--- src/rtl/alu_cmd_sequencer_if.sv ---
// alu_cmd_sequencer_if
//   Bundles the three handshake groups around the ALU command sequencer:
//   host command push (cmd_*), ALU drive/observe (alu_*), and response
//   return plus status (rsp_*, err_sticky, op_count).
//   slave  : the sequencer side.
//   master : the host / ALU / response-consumer side.
interface alu_cmd_sequencer_if #(
   parameter int DATALEN  = 8,
   parameter int MODELEN  = 4,
   parameter int ERRORLEN = 2
);
   logic                cmd_valid;
   logic                cmd_ready;
   logic [DATALEN-1:0]  cmd_a;
   logic [DATALEN-1:0]  cmd_b;
   logic [MODELEN-1:0]  cmd_mode;
   logic                cmd_clear;

   logic [DATALEN-1:0]  alu_a;
   logic [DATALEN-1:0]  alu_b;
   logic [MODELEN-1:0]  alu_mode;
   logic                alu_clear;
   logic [DATALEN-1:0]  alu_out;
   logic [ERRORLEN-1:0] alu_err;

   logic                rsp_valid;
   logic                rsp_ready;
   logic [DATALEN-1:0]  rsp_data;
   logic [ERRORLEN-1:0] rsp_err;
   logic [ERRORLEN-1:0] err_sticky;
   logic [7:0]          op_count;

   modport slave (
      input  cmd_valid, cmd_a, cmd_b, cmd_mode, cmd_clear,
      output cmd_ready,
      output alu_a, alu_b, alu_mode, alu_clear,
      input  alu_out, alu_err,
      output rsp_valid, rsp_data, rsp_err, err_sticky, op_count,
      input  rsp_ready
   );

   modport master (
      output cmd_valid, cmd_a, cmd_b, cmd_mode, cmd_clear,
      input  cmd_ready,
      input  alu_a, alu_b, alu_mode, alu_clear,
      output alu_out, alu_err,
      input  rsp_valid, rsp_data, rsp_err, err_sticky, op_count,
      output rsp_ready
   );
endinterface

--- src/rtl/alu_cmd_sequencer.sv ---
// alu_cmd_sequencer
//   Queues host ALU commands in a DEPTH-entry FIFO and issues them one at a
//   time to an accumulator ALU. Each op takes IDLE/RESP -> ISSUE -> CAPTURE
//   -> RESP: the ALU sees the command for one cycle (ISSUE), its error is
//   latched at the end of ISSUE, and the accumulator is sampled at the end
//   of CAPTURE into the response register.
// Ports
//   clk   : rising-edge clock
//   reset : asynchronous active-low reset (aborts the op, flushes the FIFO)
//   bus   : alu_cmd_sequencer_if.slave (cmd_*, alu_*, rsp_*, err_sticky,
//           op_count)
module alu_cmd_sequencer #(
   parameter int DATALEN  = 8,
   parameter int MODELEN  = 4,
   parameter int ERRORLEN = 2,
   parameter int DEPTH    = 4
) (
   input  logic                 clk,
   input  logic                 reset,
   alu_cmd_sequencer_if.slave   bus
);

   localparam int AW = $clog2(DEPTH);
   localparam logic [AW:0]        FULL_CNT  = (AW+1)'(DEPTH);
   localparam logic [MODELEN-1:0] NO_CHANGE = '0;

   typedef struct packed {
      logic [DATALEN-1:0] a;
      logic [DATALEN-1:0] b;
      logic [MODELEN-1:0] mode;
      logic               clear;
   } cmd_t;

   typedef enum logic [1:0] {IDLE, ISSUE, CAPTURE, RESP} state_t;

   state_t              state;
   cmd_t                mem [DEPTH];
   cmd_t                head;
   logic [AW-1:0]       wr_ptr, rd_ptr;
   logic [AW:0]         count;
   logic                full, empty, push, pop;
   logic [ERRORLEN-1:0] err_hold;

   assign full          = (count == FULL_CNT);
   assign empty         = (count == '0);
   assign bus.cmd_ready = !full;
   // Refused when full even if a pop lands in the same cycle.
   assign push          = bus.cmd_valid && !full;
   // Pop only from IDLE or on the response handshake; never bypasses the
   // FIFO since the FSM reads registered occupancy.
   assign pop           = !empty && ((state == IDLE) ||
                                     (state == RESP && bus.rsp_ready));
   assign head          = mem[rd_ptr];

   // ---------------- FIFO ----------------
   always_ff @(posedge clk) begin
      if (push) mem[wr_ptr] <= '{a: bus.cmd_a, b: bus.cmd_b,
                                 mode: bus.cmd_mode, clear: bus.cmd_clear};
   end

   always_ff @(posedge clk or negedge reset) begin
      if (!reset) begin
         wr_ptr <= '0;
         rd_ptr <= '0;
         count  <= '0;
      end else begin
         if (push) wr_ptr <= wr_ptr + 1'b1;
         if (pop)  rd_ptr <= rd_ptr + 1'b1;
         case ({push, pop})
            2'b10:   count <= count + 1'b1;
            2'b01:   count <= count - 1'b1;
            default: count <= count;
         endcase
      end
   end

   // ---------------- Sequencer FSM ----------------
   always_ff @(posedge clk or negedge reset) begin
      if (!reset) begin
         state          <= IDLE;
         bus.alu_a      <= '0;
         bus.alu_b      <= '0;
         bus.alu_mode   <= NO_CHANGE;
         // Held high in reset so the ALU accumulator clears every edge.
         bus.alu_clear  <= 1'b1;
         err_hold       <= '0;
         bus.rsp_valid  <= 1'b0;
         bus.rsp_data   <= '0;
         bus.rsp_err    <= '0;
         bus.err_sticky <= '0;
         bus.op_count   <= '0;
      end else begin
         case (state)
            IDLE: begin
               bus.alu_mode  <= NO_CHANGE;
               bus.alu_clear <= 1'b0;
               if (pop) begin
                  bus.alu_a     <= head.a;
                  bus.alu_b     <= head.b;
                  bus.alu_mode  <= head.mode;
                  bus.alu_clear <= head.clear;
                  state         <= ISSUE;
               end
            end
            ISSUE: begin
               // alu_err is combinational from the presented mode, so it is
               // only meaningful during this cycle.
               err_hold      <= bus.alu_err;
               bus.alu_mode  <= NO_CHANGE;
               bus.alu_clear <= 1'b0;
               state         <= CAPTURE;
            end
            CAPTURE: begin
               bus.rsp_data  <= bus.alu_out;
               bus.rsp_err   <= err_hold;
               bus.rsp_valid <= 1'b1;
               state         <= RESP;
            end
            RESP: begin
               if (bus.rsp_ready) begin
                  bus.rsp_valid  <= 1'b0;
                  bus.op_count   <= bus.op_count + 8'd1;
                  bus.err_sticky <= bus.err_sticky | bus.rsp_err;
                  if (pop) begin
                     bus.alu_a     <= head.a;
                     bus.alu_b     <= head.b;
                     bus.alu_mode  <= head.mode;
                     bus.alu_clear <= head.clear;
                     state         <= ISSUE;
                  end else begin
                     state <= IDLE;
                  end
               end
            end
            default: state <= IDLE;
         endcase
      end
   end

endmodule

--- src/flat_wrapper.sv ---
// flat-port wrapper written by rule: the top's interface ports become plain ports
module alu_cmd_sequencer_flat 
#(
   parameter int DATALEN  = 8,
   parameter int MODELEN  = 4,
   parameter int ERRORLEN = 2,
   parameter int DEPTH    = 4
)
  (clk, reset, bus_cmd_valid, bus_cmd_a, bus_cmd_b, bus_cmd_mode, bus_cmd_clear, bus_cmd_ready, bus_alu_a, bus_alu_b, bus_alu_mode, bus_alu_clear, bus_alu_out, bus_alu_err, bus_rsp_valid, bus_rsp_data, bus_rsp_err, bus_err_sticky, bus_op_count, bus_rsp_ready);
  alu_cmd_sequencer_if #(.DATALEN(DATALEN), .MODELEN(MODELEN), .ERRORLEN(ERRORLEN)) bus_i ();
  input  logic clk;
  input  logic reset;
  input wire logic [$bits(bus_i.cmd_valid)-1:0] bus_cmd_valid;
  input wire logic [$bits(bus_i.cmd_a)-1:0] bus_cmd_a;
  input wire logic [$bits(bus_i.cmd_b)-1:0] bus_cmd_b;
  input wire logic [$bits(bus_i.cmd_mode)-1:0] bus_cmd_mode;
  input wire logic [$bits(bus_i.cmd_clear)-1:0] bus_cmd_clear;
  output wire logic [$bits(bus_i.cmd_ready)-1:0] bus_cmd_ready;
  output wire logic [$bits(bus_i.alu_a)-1:0] bus_alu_a;
  output wire logic [$bits(bus_i.alu_b)-1:0] bus_alu_b;
  output wire logic [$bits(bus_i.alu_mode)-1:0] bus_alu_mode;
  output wire logic [$bits(bus_i.alu_clear)-1:0] bus_alu_clear;
  input wire logic [$bits(bus_i.alu_out)-1:0] bus_alu_out;
  input wire logic [$bits(bus_i.alu_err)-1:0] bus_alu_err;
  output wire logic [$bits(bus_i.rsp_valid)-1:0] bus_rsp_valid;
  output wire logic [$bits(bus_i.rsp_data)-1:0] bus_rsp_data;
  output wire logic [$bits(bus_i.rsp_err)-1:0] bus_rsp_err;
  output wire logic [$bits(bus_i.err_sticky)-1:0] bus_err_sticky;
  output wire logic [$bits(bus_i.op_count)-1:0] bus_op_count;
  input wire logic [$bits(bus_i.rsp_ready)-1:0] bus_rsp_ready;
  assign bus_i.cmd_valid = bus_cmd_valid;
  assign bus_i.cmd_a = bus_cmd_a;
  assign bus_i.cmd_b = bus_cmd_b;
  assign bus_i.cmd_mode = bus_cmd_mode;
  assign bus_i.cmd_clear = bus_cmd_clear;
  assign bus_cmd_ready = bus_i.cmd_ready;
  assign bus_alu_a = bus_i.alu_a;
  assign bus_alu_b = bus_i.alu_b;
  assign bus_alu_mode = bus_i.alu_mode;
  assign bus_alu_clear = bus_i.alu_clear;
  assign bus_i.alu_out = bus_alu_out;
  assign bus_i.alu_err = bus_alu_err;
  assign bus_rsp_valid = bus_i.rsp_valid;
  assign bus_rsp_data = bus_i.rsp_data;
  assign bus_rsp_err = bus_i.rsp_err;
  assign bus_err_sticky = bus_i.err_sticky;
  assign bus_op_count = bus_i.op_count;
  assign bus_i.rsp_ready = bus_rsp_ready;
  alu_cmd_sequencer #(.DATALEN(DATALEN), .MODELEN(MODELEN), .ERRORLEN(ERRORLEN), .DEPTH(DEPTH)) u_core (.clk(clk), .reset(reset), .bus(bus_i));
endmodule
--- config.mk ---
export PLATFORM = ihp-sg13g2
export DESIGN_NAME = alu_cmd_sequencer_flat
export DESIGN_NICKNAME = d
export VERILOG_FILES = /design/src/rtl/alu_cmd_sequencer_if.sv /design/src/rtl/alu_cmd_sequencer.sv /design/src/flat_wrapper.sv
export SDC_FILE = /design/constraint.sdc
export NUM_CORES = 1
export LEC_CHECK = 0
export ABC_CLOCK_PERIOD_IN_PS = 1100
export BUFFER_PORTS_ARGS = -buffer_cell sg13g2_buf_2
export CORE_MARGIN = 25
export CORE_UTILIZATION = 47
export CTS_BUF_LIST = sg13g2_buf_8
export DETAILED_ROUTE_END_ITERATION = 16
export HOLD_SLACK_MARGIN = 0.05
export PLACE_DENSITY = 0.72
export SYNTH_ARGS = -nofsm -noshare
export SYNTH_HDL_FRONTEND = slang
export SYNTH_SLANG_ARGS = --single-unit
--- constraint.sdc ---
create_clock -name clk -period 1.1 [get_ports clk]
set_clock_uncertainty 0.1 [all_clocks]
set_input_delay 0.22 -clock clk [delete_from_list [all_inputs] [get_ports clk]]
set_output_delay 0.22 -clock clk [all_outputs]
set_load 0.005 [all_outputs]
Yosys cells after proc, flatten, opt, wreduce, memory -nomap -nowiden
Memories as Yosys holds them, arrays and structs flattened.
Index checks and enable logic that the tools add are counted.
{"block": "op_classes", "addsub": 5, "mul": 0, "div_mod_pow": 0, "magnitude_cmp": 0, "eq_ne": 9, "shifts": 0, "muxes": 23, "bitwise": 1, "reduce_logical": 17}
{"cell": "2-to-1 mux 8 bit", "count": 4}
{"cell": "one-hot mux 8 bit (2 select lines)", "count": 2}
{"cell": "2-to-1 mux 4 bit", "count": 3}
{"cell": "one-hot mux 4 bit (3 select lines)", "count": 1}
{"cell": "adder 8 x 1 -> 8 bit (second input constant)", "count": 1}
{"cell": "one-hot mux 2 bit (4 select lines)", "count": 1}
{"cell": "AND reduction 2 bit", "count": 4}
{"cell": "2-to-1 mux 1 bit", "count": 7}
{"cell": "equality test 2 bit (second input constant)", "count": 3}
{"cell": "one-hot mux 3 bit (2 select lines)", "count": 1}
{"cell": "nonzero test 2 bit", "count": 3}
{"cell": "adder 2 x 1 -> 2 bit (second input constant)", "count": 2}
{"cell": "equality test 2 x 1 -> 1 bit (second input constant)", "count": 2}
{"cell": "2-to-1 mux 2 bit", "count": 2}
{"cell": "!= test 2 x 1 -> 1 bit (second input constant)", "count": 2}
{"cell": "adder 3 x 1 -> 3 bit (second input constant)", "count": 1}
{"cell": "equality test 3 bit (second input constant)", "count": 1}
{"cell": "logical AND 1 bit", "count": 3}
{"cell": "zero test 3 bit", "count": 1}
{"cell": "one-hot mux 1 bit (3 select lines)", "count": 1}
{"cell": "AND reduction 3 bit", "count": 1}
{"cell": "nonzero test 3 bit", "count": 1}
{"cell": "subtractor 3 x 1 -> 3 bit (second input constant)", "count": 1}
{"cell": "zero test 1 bit", "count": 2}
{"cell": "other kinds (5)", "count": 5}
{"block": "totals", "reg_bits": 53, "latch_bits": 0, "ram_bits": 84, "rom_bits": 0, "inputBits": 35, "output_inout_bits": 43, "word_cells": 70, "mem_count": 1}
{"name": "u_core.mem", "words": 4, "word_bits": 21, "rd": 1, "rd_ports_with_merged_regs": 0, "write_ports": 1, "line_no": "alu_cmd_sequencer.sv:37", "rtl": "cmd_t mem [DEPTH];"}

Depth between registers and ports, before layout
Gate-level depths: netlist (run 1).
{"block": "depth", "ltp_word": 7, "mapped_depth": 7, "depth_no_buf": 4}

Least setup slack after synthesis (run 1)
No wires, ideal clock.
{"block": "synth_path", "kind": "reg-to-reg", "startpoint": "reg u_core.count[0]", "endpoint": "mem u_core.mem[3][0] in the netlist's numbering", "setup_time_ns": 0.122, "arrival_time_ns": 0.924, "required_time_ns": 0.878, "slack_ns": -0.046, "path_stages_with_launch": 8, "n_path_buf": 3, "period_less_slack_ns": 1.146, "path_cell_list": "dfrbpq_1 > buf_16 > nor2_2 > a21oi_2 > and3_1 > buf_8 > buf_16 > mux2_1"}
{"block": "synth_between", "elab_chain_cells": 5}
{"item": "start: declaration", "line_no": "alu_cmd_sequencer.sv:40", "rtl": "logic [AW:0] count;"}
{"item": "start signal: assignment", "line_no": "alu_cmd_sequencer.sv:70", "rtl": "2'b10: count <= count + 1'b1;"}
{"item": "start signal: assignment", "line_no": "alu_cmd_sequencer.sv:71", "rtl": "2'b01: count <= count - 1'b1;"}
{"item": "start signal: assignment", "line_no": "alu_cmd_sequencer.sv:72", "rtl": "default: count <= count;"}
{"item": "equality test 3 bit", "line_no": "alu_cmd_sequencer.sv:44", "rtl": "assign full = (count == FULL_CNT);"}
{"item": "zero test 1 bit", "line_no": "alu_cmd_sequencer.sv:48", "rtl": "assign push = bus.cmd_valid && !full;"}
{"item": "logical AND 1 bit", "line_no": "alu_cmd_sequencer.sv:48"}
{"item": "2-to-1 mux 1 bit", "line_no": "alu_cmd_sequencer.sv:57", "rtl": "if (push) mem[wr_ptr] <= '{a: bus.cmd_a, b: bus.cmd_b,"}
{"item": "2-to-1 mux 1 bit (not written as such)", "line_no": "alu_cmd_sequencer.sv:57"}
{"item": "end: declaration", "line_no": "alu_cmd_sequencer.sv:37"}
Every way passes these cells.

Worst setup path in the final report (run 1)
{"block": "layout_path", "startpoint": "reg u_core.count[1]", "endpoint": "mem u_core.mem[0][3] in the netlist's numbering"}
The elaborated chain is that of the path after synthesis.

==> results of run 1 <==
worst max-delay path, delay by kind of cell (launching register included):
family / cells / cell delay [ns]
muxes: 1 / 0.13
AOI/OAI and AO/OA: 1 / 0.12
and+or+nand+nor: 2 / 0.18
buffers and inverters: 2 / 0.25
DFF: 1 / 0.19
cell families (layout without fill, tap and decap cells):
family | Yosys count | in the layout
DFF | 137 | 137
muxes | 133 | 133
and+or+nand+nor | 40 | 40
buffers and inverters | 35 | 250
AOI/OAI and AO/OA | 16 | 16
xor gates and xnor gates | 13 | 13
other | 1 | 84
synthesized netlist by cell type:
| library cell | count |
|---|---|
| a22oi_1 | 5 |
| mux2_2 | 1 |
| buf_1 | 3 |
| a21oi_2 | 2 |
| nand2_2 | 1 |
| xnor2_1 | 8 |
| nor2_1 | 9 |
| or3_2 | 1 |
| a21oi_1 | 3 |
| a21o_1 | 2 |
| nand4_1 | 1 |
| buf_4 | 5 |
| mux2_1 | 111 |
| nand2b_1 | 1 |
| tiehi | 1 |
| mux4_1 | 21 |
| nor2b_1 | 2 |
| buf_2 | 5 |
| xor2_1 | 5 |
| dfrbpq_1 | 137 |
| buf_8 | 6 |
| nand3b_1 | 2 |
| inv_1 | 9 |
| a221oi_1 | 1 |
| or2_1 | 2 |
| nand3_1 | 5 |
| nand2_1 | 7 |
| o21ai_1 | 3 |
| and3_1 | 4 |
| nor2_2 | 2 |
| nor3_1 | 2 |
| buf_16 | 7 |
| and2_1 | 1 |
routing by layer:
| metal | wire length, um | global-route usage | up-vias | share of wire |
|---|---|---|---|---|
| Metal1 | - | - | 1989 | - |
| Metal2 | 10100 | 0.149 | 1659 | 0.54 |
| Metal3 | 8400 | 0.102 | 16 | 0.45 |
| Metal4 | 69 | 0 | 0 | 0.0037 |
| Metal5 | 0 | 0 | - | 0 |
through the flow:
stage,setup TNS (ns),utilization,setup slack (ns)
final,0,0.643,0.00669
after global routing,-3.48,0.643,-0.0746
after CTS,-0.102,0.638,-0.0176
after detailed placement,-4.53,0.559,-0.0880
after global placement,-3.97,0.559,-0.0770
after floorplan,-0.00410,-,-0.000205
flip-flops by register name, summed over array words and instances, names as in the netlist:
signal and cells:
u_core.bus.op_count 8, u_core.mem 84, u_core.state 2, u_core.bus.alu_b 8, u_core.bus.rsp_err 2, u_core.err_hold 2, u_core.bus.rsp_valid 1, u_core.count 3
u_core.bus.rsp_data 8, u_core.bus.err_sticky 2, u_core.bus.alu_a 8, u_core.wr_ptr 2, u_core.bus.alu_mode 4, u_core.bus.alu_clear 1, u_core.rd_ptr 2
cell type report:
type,instances,area share
Tie cell,84,0.0424
Clock inverter,9,0.00340
Timing Repair Buffer,183,0.155
Sequential cell,137,0.467
Multi-Input combinational cell,202,0.249
Clock buffer,49,0.0803
Inverter,9,0.00340
power breakdown:
group | total [W] | switching, W | internal, W
sequential | 0.0110 | 0.000864 | 0.0101
combinational | 0.00590 | 0.00200 | 0.00390
clock | 0.00487 | 0.00159 | 0.00328
total | 0.0218 | 0.00446 | 0.0173
timing repair:
action	in CTS	in global routing
hold endpoints to repair	91	2
cloned	0	0
endpoints found under the setup margin	23	106
setup buffers	6	7
pin swaps	2	3
hold buffers	31	1
resized for setup	3	12
worst max-delay path by stage:
stage	from	endpoint	slack, ns	cells after the start
floorplan	u_core.count[0]	u_core.mem[3][0]	-0.0002	7
global placement	bus_cmd_valid	u_core.mem[0][15]	-0.08	7
detailed placement	bus_cmd_valid	u_core.mem[0][15]	-0.09	7
CTS	u_core.count[1]	u_core.mem[0][2]	-0.02	6
global route	u_core.count[1]	u_core.mem[0][3]	-0.07	6
finish	u_core.count[1]	u_core.mem[0][3]	0.007	6
==> qor.log, run 1 <==
[outcome] violations in the final reports fanout limit
[drt] via count normalized by instance count 5.44
[synthesis] flip-flop and latch count after synthesis 137
[global_routing] initial antenna violation count 0
[place] instance area at placement 12500 um^2
[critical_path] crit path max-delay cell type dfrbpq_2
[layout] area of the multi-input gates 3580 um^2
[critical_path] required time of the critical path 1.18 ns
[power_and_ir_drop] power after layout 0.0218 W
[layout] fraction of layout instances using a drive strength above 1 0.262
[timing] part of the cycle the worst path needs 0.994
[min_path] capture endpoint of the worst hold path u_core.bus.op_count[0]
[layout] post-route cell area 14400 um^2
[critical_path] Crit. End Element flop
[cts] buffers from clock root to sink, at most 3
[layout] final net count 701
[die] IO Pins 78
[timing] clock period minus final worst setup slack 1.09 ns
[timing] Worst Hold Slack 0.156 ns
[die] Initial Util 0.489
[drt] DRT iter0 DRCs 152
[global_routing] via count of the first global-routing pass 4145
[die] horizontal die dimension 203 um
[layout] filler cell count 981
[synthesis] combined area of all synthesized cells 10900 um^2
[critical_path] CP Data Arrival Time 1.17 ns
[critical_path] number of cell instances on the worst register-to-register path 6
[power_and_ir_drop] power density of the placed cells 1510 nW/um^2
[synthesis] Yosys top cell area share 0.614
[timing] RSZ-0062 raised after global routing true
[cts] Reg clk slew, reported paths 0.02 ns
[power_and_ir_drop] worst voltage drop across the vdd grid 15500 uV
[layout] most common cell after layout, fill and taps aside dfrbpq_1
[global_routing] wire length of the first global-routing pass 28.9 mm
[die] tap cell count 0
[critical_path] largest incremental delay on the critical path 0.19 ns
[cts] number of clock sinks seen by CTS 137
[drt] number of routed nets with antenna violations 0
[outcome] outcome complete, but fails checks
[layout] leading cell types in the layout, fill and taps excluded dfrbpq_1 (134), mux2_1 (111), buf_2 (90), tiehi (84), buf_8 (65)
[critical_path] end of the worst register-to-register path u_core.mem[0][3]
[timing] Final setup viols 0
[cts] TritonCTS clock tree done
[synthesis] cell accounting for the most synthesized area dfrbpq_1
[global_routing] remaining global-route overflow 0
[critical_path] reg2reg start u_core.count[1]
[global_routing] pin count of the biggest net entering global routing 17
[place] post-detailed-placement half-perimeter wirelength 13.6 mm
[drt] routed length per placed instance 27.7 um
[die] die outline area 41000 um^2
[layout] sequential cell area 6720 um^2
[synthesis] average cell area after synthesis 29.2 um^2
[synthesis] share of the synthesized netlist area taken by xor and xnor gates 0.0173
[power_and_ir_drop] static leakage 634 nW
[synthesis] area share of and/or/nand/nor cells after synthesis 0.0337
[cts] depth of the CTS H-tree 5
[min_path] HP Start bus_rsp_ready
[drt] drt drc 0
[timing] Least-Margin Pin Slew 0.258 ns
[synthesis] number of distinct library cells after synthesis 33
[synthesis] post-synthesis mux area share 0.259
[synthesis] combinational family with the most area after synthesis multiplexers
[synthesis] sequential share of the synthesized area 0.614
[synthesis] Gate Count Post-Synth 375
[layout] number of antenna cells inserted 0
[synthesis] count of synthesis-stage warnings from yosys 1
[cts] total CTS buffers 49
[die] Die Y-Extent 203 um
[timing] final number of hold-violating endpoints 0
[critical_path] reg-to-reg slack, setup 0.007 ns
[layout] non-filler cells, final 673
[critical_path] Critical Path Fanout Max 7
[cts] worst-skew pair later-pin latency 0.30 ns
[place] Post-Place Cells 573
[synthesis] top area cells in the synthesized netlist dfrbpq_1 (61%), mux2_1 (18%), mux4_1 (7.3%)
[die] site row count 39
[drt] number of iterations in the first detailed-routing pass 4
[synthesis] share of the synthesized area in compound gates (AO/OA/AOI/OAI) 0.0162
[job] Maximum Capacitance Violations 0
[place] Port-buffer cells 77
[cts] Clock Tree Root buf_8
[timing] Worst slew margin 0.897
[global_routing] Total Routing Usage GR 0.0616
[timing] max-fanout violation count 1
[critical_path] startpoint types flop
[min_path] depth of the worst hold-timing path 4
[timing] Final Max Slew Viols 0
[min_path] classification of the worst-slack hold path input pin to flop
[drt] total detailed-routing wirelength 18.6 mm
[drt] DR vias 3664
[layout] P&R area growth vs syn 31.6%
[die] Std-Cell Core Area 22400 um^2
[place] weighted congestion at the end of routability-driven global placement 0.572
[critical_path] class of the most critical setup path flop to flop
[critical_path] list of cells traversed by the critical path nor2_2 > a21oi_2 > buf_2 > nand2_2 > buf_8 > mux2_1
[timing] top achievable clock speed 915 MHz
(Power assumes the default switching activity.)
==> run 2: changes to the inputs <==
Settings changed: ABC_CLOCK_PERIOD_IN_PS 1100 to 900.
Clock period 1.1 ns to 0.9 ns, I/O delays scaled along.
==> run 2 against run 1 <==
Against the previous run:
- the run ends with fanout limit, setup timing unresolved
- clock power is 23% higher
- fmax decreased by 3.0%
- register-to-register slack lost 0.23 ns
- sequential share of layout area fell by 1.9 points
- worst hold slack got worse by 0.040 ns
- clock-buffer cell count unchanged
- sequential power grew 24%
- flip-flop and latch count unchanged
- cell count increased by 2.8%
- critical path type unchanged
==> qor.log, run 2 (synthesized netlist as in run 1, its figures left out) <==
[layout] post-route cell area 15100 um^2 [+4.7%]
[die] IO Pins 78 [unchanged]
[power_and_ir_drop] Sequential Power Share 0.488 [-0.017]
[min_path] depth of the worst hold-timing path 5 [+1]
[power_and_ir_drop] total internal power 0.0220 W [+27%]
[timing] top achievable clock speed 887 MHz [-3.0%]
[critical_path] required time of the critical path 0.97 ns [-0.21 ns]
[die] Die Y-Extent 203 um [unchanged]
[critical_path] Critical Path Fanout Max 6 [-1]
[power_and_ir_drop] static leakage 606 nW [-4.6%]
[drt] number of routed nets with antenna violations 0 [unchanged]
[timing] Worst Hold Slack 0.116 ns [-0.0398 ns]
[place] post-detailed-placement half-perimeter wirelength 13.5 mm [-1.4%]
[drt] number of iterations in the first detailed-routing pass 4 [unchanged]
[timing] final number of hold-violating endpoints 0 [unchanged]
[timing] part of the cycle the worst path needs 1.25 [+0.259]
[drt] DRT iter0 DRCs 178 [+17%]
[power_and_ir_drop] Clk network pwr share 0.216 [-0.008]
[timing] Final setup viols 133 [+133]
[timing] Worst slew margin 0.931 [+0.0335]
[place] instance area at placement 12500 um^2 [about the same]
[die] die outline area 41000 um^2 [unchanged]
[layout] register ranked first by flip-flop count u_core.mem
[global_routing] initial antenna violation count 0 [unchanged]
[drt] DR vias 3771 [+2.9%]
[power_and_ir_drop] switching power 0.00579 W [+30%]
[global_routing] wire length of the first global-routing pass 30.0 mm [+3.8%]
[timing] max-fanout violation count 1 [unchanged]
[place] Port-buffer cells 77 [unchanged]
[die] site row count 39 [unchanged]
[global_routing] Total Routing Usage GR 0.0629 [+0.00135]
[global_routing] via count of the first global-routing pass 4274 [+3.1%]
[cts] total CTS buffers 49 [unchanged]
[drt] via count normalized by instance count 5.45 [about the same]
[timing] Final WS setup -0.228 ns [-0.234 ns]
[layout] sequential cell area 6750 um^2 [+0.46%]
[layout] final net count 720 [+2.7%]
[cts] worst-skew pair later-pin latency 0.30 ns [about the same]
[die] tap cell count 0 [unchanged]
[layout] number of antenna cells inserted 0 [unchanged]
[layout] non-filler cells, final 692 [+2.8%]
[critical_path] startpoint types flop
[power_and_ir_drop] power density of the placed cells 1840 nW/um^2 [+22%]
[drt] drt drc 0 [unchanged]
[die] horizontal die dimension 203 um [unchanged]
[die] Std-Cell Core Area 22400 um^2 [unchanged]
[power_and_ir_drop] worst voltage drop across the vdd grid 17300 uV [+12%]
[power_and_ir_drop] switching share of total power 0.208 [+0.00331]
[outcome] violations in the final reports fanout limit, setup timing
[layout] fraction of layout instances using a drive strength above 1 0.334 [+0.0723]
[layout] Largest register FFs 84 [unchanged]
[layout] P&R area growth vs syn 37.7%
[power_and_ir_drop] power after layout 0.0278 W [+28%]
[timing] Final Max Slew Viols 0 [unchanged]
[layout] area of the multi-input gates 3630 um^2 [+1.4%]
[drt] total detailed-routing wirelength 19.6 mm [+5.3%]
[layout] filler cell count 949 [-3.3%]
[min_path] capture endpoint of the worst hold path u_core.count[2]
[layout] most common cell after layout, fill and taps aside dfrbpq_1
[power_and_ir_drop] Comb power frac 0.296 [+0.025]
[cts] Reg clk slew, reported paths 0.03 ns [about the same]
[critical_path] number of cell instances on the worst register-to-register path 6 [unchanged]
[die] Initial Util 0.489 [unchanged]
[outcome] outcome complete, but fails checks
[critical_path] CP Data Arrival Time 1.20 ns [+0.03 ns]
[global_routing] remaining global-route overflow 0 [unchanged]
[cts] buffers from clock root to sink, at most 3 [unchanged]
[timing] RSZ-0062 raised after global routing true
[critical_path] reg-to-reg slack, setup -0.23 ns [-0.23 ns]
[cts] number of clock sinks seen by CTS 137 [unchanged]
[place] Post-Place Cells 575 [+0.35%]
[drt] routed length per placed instance 28.3 um [+2.4%]
[min_path] HP Start bus_cmd_valid
[layout] post-layout util 0.674 [+0.0301]
[critical_path] end of the worst register-to-register path u_core.mem[1][17]
[timing] Least-Margin Pin Slew 0.174 ns [-0.0840 ns]
[min_path] classification of the worst-slack hold path input pin to flop
[timing] clock period minus final worst setup slack 1.13 ns [+0.0343 ns]
[critical_path] class of the most critical setup path flop to flop
[critical_path] Crit. End Element flop
[global_routing] pin count of the biggest net entering global routing 17 [unchanged]
[cts] depth of the CTS H-tree 5 [unchanged]
[place] weighted congestion at the end of routability-driven global placement 0.511 [-11%]
[critical_path] reg2reg start u_core.count[0]
[job] Maximum Capacitance Violations 0 [unchanged]
[cts] TritonCTS clock tree done
[layout] leading cell types in the layout, fill and taps excluded dfrbpq_1 (117), mux2_1 (111), buf_2 (91), tiehi (84), buf_8 (83)
[cts] Clock Tree Root buf_8
-- run 2: changes by cell type in the layout (fill, tap and decap cells not counted), moves of 2 or more --
cell / change
dfrbpq_1: -17
nor2_2: +5
dfrbpq_2: +17
buf_1: -4
nand2_1: -4
inv_1: -2
nor2_1: -5
buf_8: +18
nand2_2: +4
buf_16: +4
-- run 2: power groups by stage --
stage	Clock, W	Combinational (W)	Sequential, W
floorplan	0	0.00530	0.0131
global placement	0	0.00674	0.0134
detailed placement	0	0.00687	0.0135
CTS	0.00601	0.00773	0.0135
global route	0.00635	0.00881	0.0138
finish	0.00599	0.00822	0.0136
-- run 2: worst max path at each step --
stage	start	to	slack [ns]	depth (start not counted)
floorplan	u_core.count[0]	u_core.mem[3][0]	-0.20	7
global placement	bus_cmd_valid	u_core.mem[3][1]	-0.23	6
detailed placement	bus_cmd_valid	u_core.mem[3][1]	-0.24	6
CTS	u_core.count[0]	bus_cmd_ready	-0.18	4
global route	u_core.count[0]	u_core.mem[1][17]	-0.31	6
finish	u_core.count[0]	u_core.mem[1][17]	-0.23	6
-- run 2: worst max-delay path, stage by stage, from the launching register on --
cell	delay, ns
dfrbpq_2	0.20
nor2_2	0.05
a21oi_2	0.14
nand3b_1	0.16
buf_8	0.14
buf_16	0.09
mux2_1	0.14
-- run 2: what timing repair did --
action	4_1_cts	5_1_grt
hold endpoints to repair	95	0
pin swaps	12	17
cloned	0	0
gates resized for setup	54	44
hold buffers	32	0
setup endpoints to repair	140	153
setup buffers	22	11
-- run 2: final cells by class --
type                            instances  share of cell area
Clock buffer                           49              0.0767
Clock inverter                          9             0.00325
Inverter                                9             0.00373
Multi-Input combinational cell        202               0.241
Sequential cell                       137               0.448
Tie cell                               84              0.0405
Timing Repair Buffer                  202               0.187
-- run 2: stage by stage --
step           setup WS [ns]  setup TNS [ns]
2_1_floorplan         -0.200          -15.33
3_3_place_gp          -0.231          -21.82
3_5_place_dp          -0.239          -24.03
4_1_cts               -0.182          -17.38
5_1_grt               -0.311          -29.36
6_report              -0.228          -22.24
-- run 2: per-layer routing --
metal / routed length, um / track usage
Metal3: 8440 / 0.100
Metal2: 11100 / 0.157
Metal5: 0 / 0
Metal4: 91 / 0
==> run 3: changes to the inputs <==
Settings changed: ABC_AREA set to 1, GPL_TIMING_DRIVEN set to 0, SLEW_MARGIN set to 20.
==> run 3 against run 2 <==
Against the previous run:
- the flow still finishes with violations (fanout limit, setup timing)
- clock-buffer cell count unchanged
- worst setup slack got worse by 0.066 ns
- cell count increased by 41%
- core utilization increased by 8.7 points
- synthesized area increased by 0.43%
- via count increased by 58%
- fmax decreased by 5.6%
- power increased by 15%
- critical path depth increased by 3
- sequential share of layout area decreased by 6.2 points
- flip-flop and latch count unchanged
- critical endpoint is now u_core.mem[3][15]
- highest routed layer is now Metal5
==> qor.log, run 3 <==
[global_routing] via count of the first global-routing pass 5770 [+35%]
[critical_path] worst path bufs/invs 4 [+2]
[timing] Final Max Slew Viols 0 [unchanged]
[drt] via count normalized by instance count 6.10 [+12%]
[place] post-placement setup slack -0.604 ns [-0.365 ns]
[layout] number of antenna cells inserted 0 [unchanged]
[place] weighted congestion at the end of routability-driven global placement 0.529 [+3.5%]
[critical_path] list of cells traversed by the critical path nor2_2 > nand2_2 > nand2_2 > inv_4 > nand3_1 > buf_8 > buf_16 > buf_8 > o21ai_1
[drt] drt drc 0 [unchanged]
[cts] Reg clk slew, reported paths 0.03 ns [about the same]
[critical_path] startpoint types flop
[die] Initial Util 0.477 [-0.0117]
[job] Maximum Capacitance Violations 0 [unchanged]
[cts] depth of the CTS H-tree 5 [unchanged]
[cts] Clock Tree Root buf_8
[die] Die Y-Extent 203 um [+0.16%]
[synthesis] cell accounting for the most synthesized area dfrbpq_1
[layout] final net count 1000 [+39%]
[timing] part of the cycle the worst path needs 1.33 [+0.0736]
[die] site row count 40 [+2.6%]
[synthesis] most frequently used cell type in the post-synthesis netlist o21ai_1
[die] horizontal die dimension 203 um [+0.16%]
[drt] DRT iter0 DRCs 559 [+210%]
[layout] leading cell types in the layout, fill and taps excluded o21ai_1 (143), dfrbpq_1 (110), nand2_2 (89), buf_2 (84), tiehi (84)
[timing] final number of hold-violating endpoints 0 [unchanged]
[drt] DR vias 5942 [+58%]
[layout] most common cell after layout, fill and taps aside o21ai_1
[synthesis] Most used DFF post-synth dfrbpq_1
[timing] Setup TNS -26.59 ns [-4.35 ns]
[cts] TritonCTS clock tree done
[place] Post-Place Cells 812 [+41%]
[layout] fraction of layout instances using a drive strength above 1 0.370 [+0.0358]
[synthesis] combined area of all synthesized cells 11000 um^2 [+0.43%]
[timing] Worst slew margin 0.848 [-0.0825]
[critical_path] Crit. End Element flop
[timing] top achievable clock speed 838 MHz [-5.6%]
[global_routing] pin count of the biggest net entering global routing 17 [unchanged]
[critical_path] number of cell instances on the worst register-to-register path 9 [+3]
[critical_path] CP Data Arrival Time 1.25 ns [+0.05 ns]
[cts] worst-skew pair later-pin latency 0.31 ns [about the same]
[global_routing] Total Routing Usage GR 0.0934 [+0.0305]
[layout] post-layout util 0.760 [+0.0869]
[synthesis] leading post-synthesis cells by instance count o21ai_1 (143), dfrbpq_1 (137), nand2_1 (116)
[power_and_ir_drop] static leakage 556 nW [-8.2%]
[global_routing] wire length of the first global-routing pass 43.4 mm [+45%]
[place] post-detailed-placement half-perimeter wirelength 18.3 mm [+36%]
[outcome] outcome complete, but fails checks
[drt] routed length per placed instance 32.8 um [+16%]
[timing] RSZ-0062 raised after global routing true
[power_and_ir_drop] worst voltage drop across the vdd grid 22900 uV [+32%]
[cts] number of clock sinks seen by CTS 137 [unchanged]
[synthesis] sequential share of the synthesized area 0.611 [-0.00263]
[critical_path] crit path max-delay cell type dfrbpq_2
[layout] non-filler cells, final 974 [+41%]
[place] instance area at placement 13400 um^2 [+7.1%]
[layout] post-route cell area 17500 um^2 [+16%]
[min_path] depth of the worst hold-timing path 4 [-1]
[place] Port-buffer cells 77 [unchanged]
[timing] max-fanout violation count 1 [unchanged]
[synthesis] average cell area after synthesis 18.0 um^2 [-38%]
[timing] Least-Margin Pin Slew 0.380 ns [+0.207 ns]
[die] IO Pins 78 [unchanged]
[critical_path] class of the most critical setup path flop to flop
[drt] number of iterations in the first detailed-routing pass 4 [unchanged]
[die] die outline area 41200 um^2 [+0.33%]
[synthesis] flip-flop and latch count after synthesis 137 [unchanged]
[cts] buffers from clock root to sink, at most 3 [unchanged]
[critical_path] required time of the critical path 0.95 ns [-0.02 ns]
[timing] Final WS setup -0.294 ns [-0.0663 ns]
[synthesis] Gate Count Post-Synth 611 [+63%]
[drt] total detailed-routing wirelength 32.0 mm [+63%]
[synthesis] top area cells in the synthesized netlist dfrbpq_1 (61%), o21ai_1 (12%), nand2_1 (7.7%)
[layout] P&R area growth vs syn 59.3%
[drt] number of routed nets with antenna violations 0 [unchanged]
[critical_path] cell depth of the worst setup path 9 [+3]
[cts] total CTS buffers 49 [unchanged]
[die] Std-Cell Core Area 23000 um^2 [+2.9%]
[power_and_ir_drop] power density of the placed cells 1830 nW/um^2 [-0.61%]
[die] tap cell count 0 [unchanged]
[timing] Final setup viols 123 [-7.5%]
[layout] Largest register FFs 84 [unchanged]
[min_path] classification of the worst-slack hold path input pin to flop
[critical_path] Critical Path Fanout Max 6 [unchanged]
[layout] register ranked first by flip-flop count u_core.mem
[outcome] violations in the final reports fanout limit, setup timing
[timing] clock period minus final worst setup slack 1.19 ns [+0.0663 ns]
[critical_path] largest incremental delay on the critical path 0.18 ns [-0.02 ns]
[critical_path] Top delay family on crit path buffers and inverters
[synthesis] number of distinct library cells after synthesis 25 [-24%]
[global_routing] initial antenna violation count 0 [unchanged]
[synthesis] Yosys top cell area share 0.611 [-0.00263]
[synthesis] count of synthesis-stage warnings from yosys 1 [unchanged]
[global_routing] remaining global-route overflow 0 [unchanged]
-- run 3: cell types whose count changed after synthesis, moves of 21 or more --
cell,before,now
a21oi_1,3,31
mux2_1,111,24
nand2_1,7,116
inv_1,9,62
mux4_1,21,0
o21ai_1,3,143
-- run 3: logic make-up after synthesis --
kind of cell,Yosys count,share of synthesized area
compound gates,182,0.152
simple gates,157,0.109
flops,137,0.611
buf+inv,101,0.0758
mux,24,0.0397
xor+xnor,9,0.0119
other cells,1,0.000661
-- run 3: area by class of cell --
type                    count  area [um^2]
multi-input cells         372         3780
flip-flops and latches    137         6760
tie cells                  84          610
clock buffers              49         1160
fillers                   808         5510
plain buffers              35         1210
inverters                  63          374
clock inverters            11         59.9
repair buffers            223         3540
-- run 3: where the power goes --
group	internal (W)	switching (W)
logic	0.00696	0.00541
registers	0.0123	0.00126
clock network	0.00402	0.00213
-- run 3: timing repair --
action / CTS / global route
pin swaps: 28 / 27
hold buffers: 30 / 1
setup buffers: 49 / 36
endpoints found under the hold margin: 96 / 4
endpoints found under the setup margin: 138 / 165
gates cloned: 0 / 0
gates resized for setup: 173 / 68
-- run 3: per-stage QoR --
stage                     hold slack, ns  total power [W]
after floorplan                    0.167           0.0185
after detailed placement           0.177           0.0212
final                             0.0996           0.0321
after global routing              0.0792           0.0333
after CTS                         0.0204           0.0304
after global placement             0.171           0.0206
-- run 3: final timing paths --
kind	endpoint	slack, ns	startpoint
hold / removal	u_core.state[0]	0.1	bus_rsp_ready
hold reg to reg	u_core.bus.err_sticky[0]	0.18	u_core.bus.err_sticky[0]
setup reg to reg	u_core.mem[3][15]	-0.29	u_core.count[1]
setup / recovery	u_core.mem[3][15]	-0.29	u_core.count[1]
max in group asynchronous	u_core.state[0]	0.02	reset
min in group asynchronous	u_core.wr_ptr[1]	0.15	reset
-- run 3: per-layer routing --
layer | GRT usage | routed length [um]
Metal5 | 0 | 39
Metal4 | 0.00412 | 2210
Metal2 | 0.245 | 17200
Metal3 | 0.137 | 12500
-- run 3: worst register-to-register path, stage delays in order, from the launching register on --
cell and delay (ns):
dfrbpq_2 0.18, nor2_2 0.05, nand2_2 0.04, nand2_2 0.09, inv_4 0.05, nand3_1 0.12
buf_8 0.14, buf_16 0.09, buf_8 0.07, o21ai_1 0.13
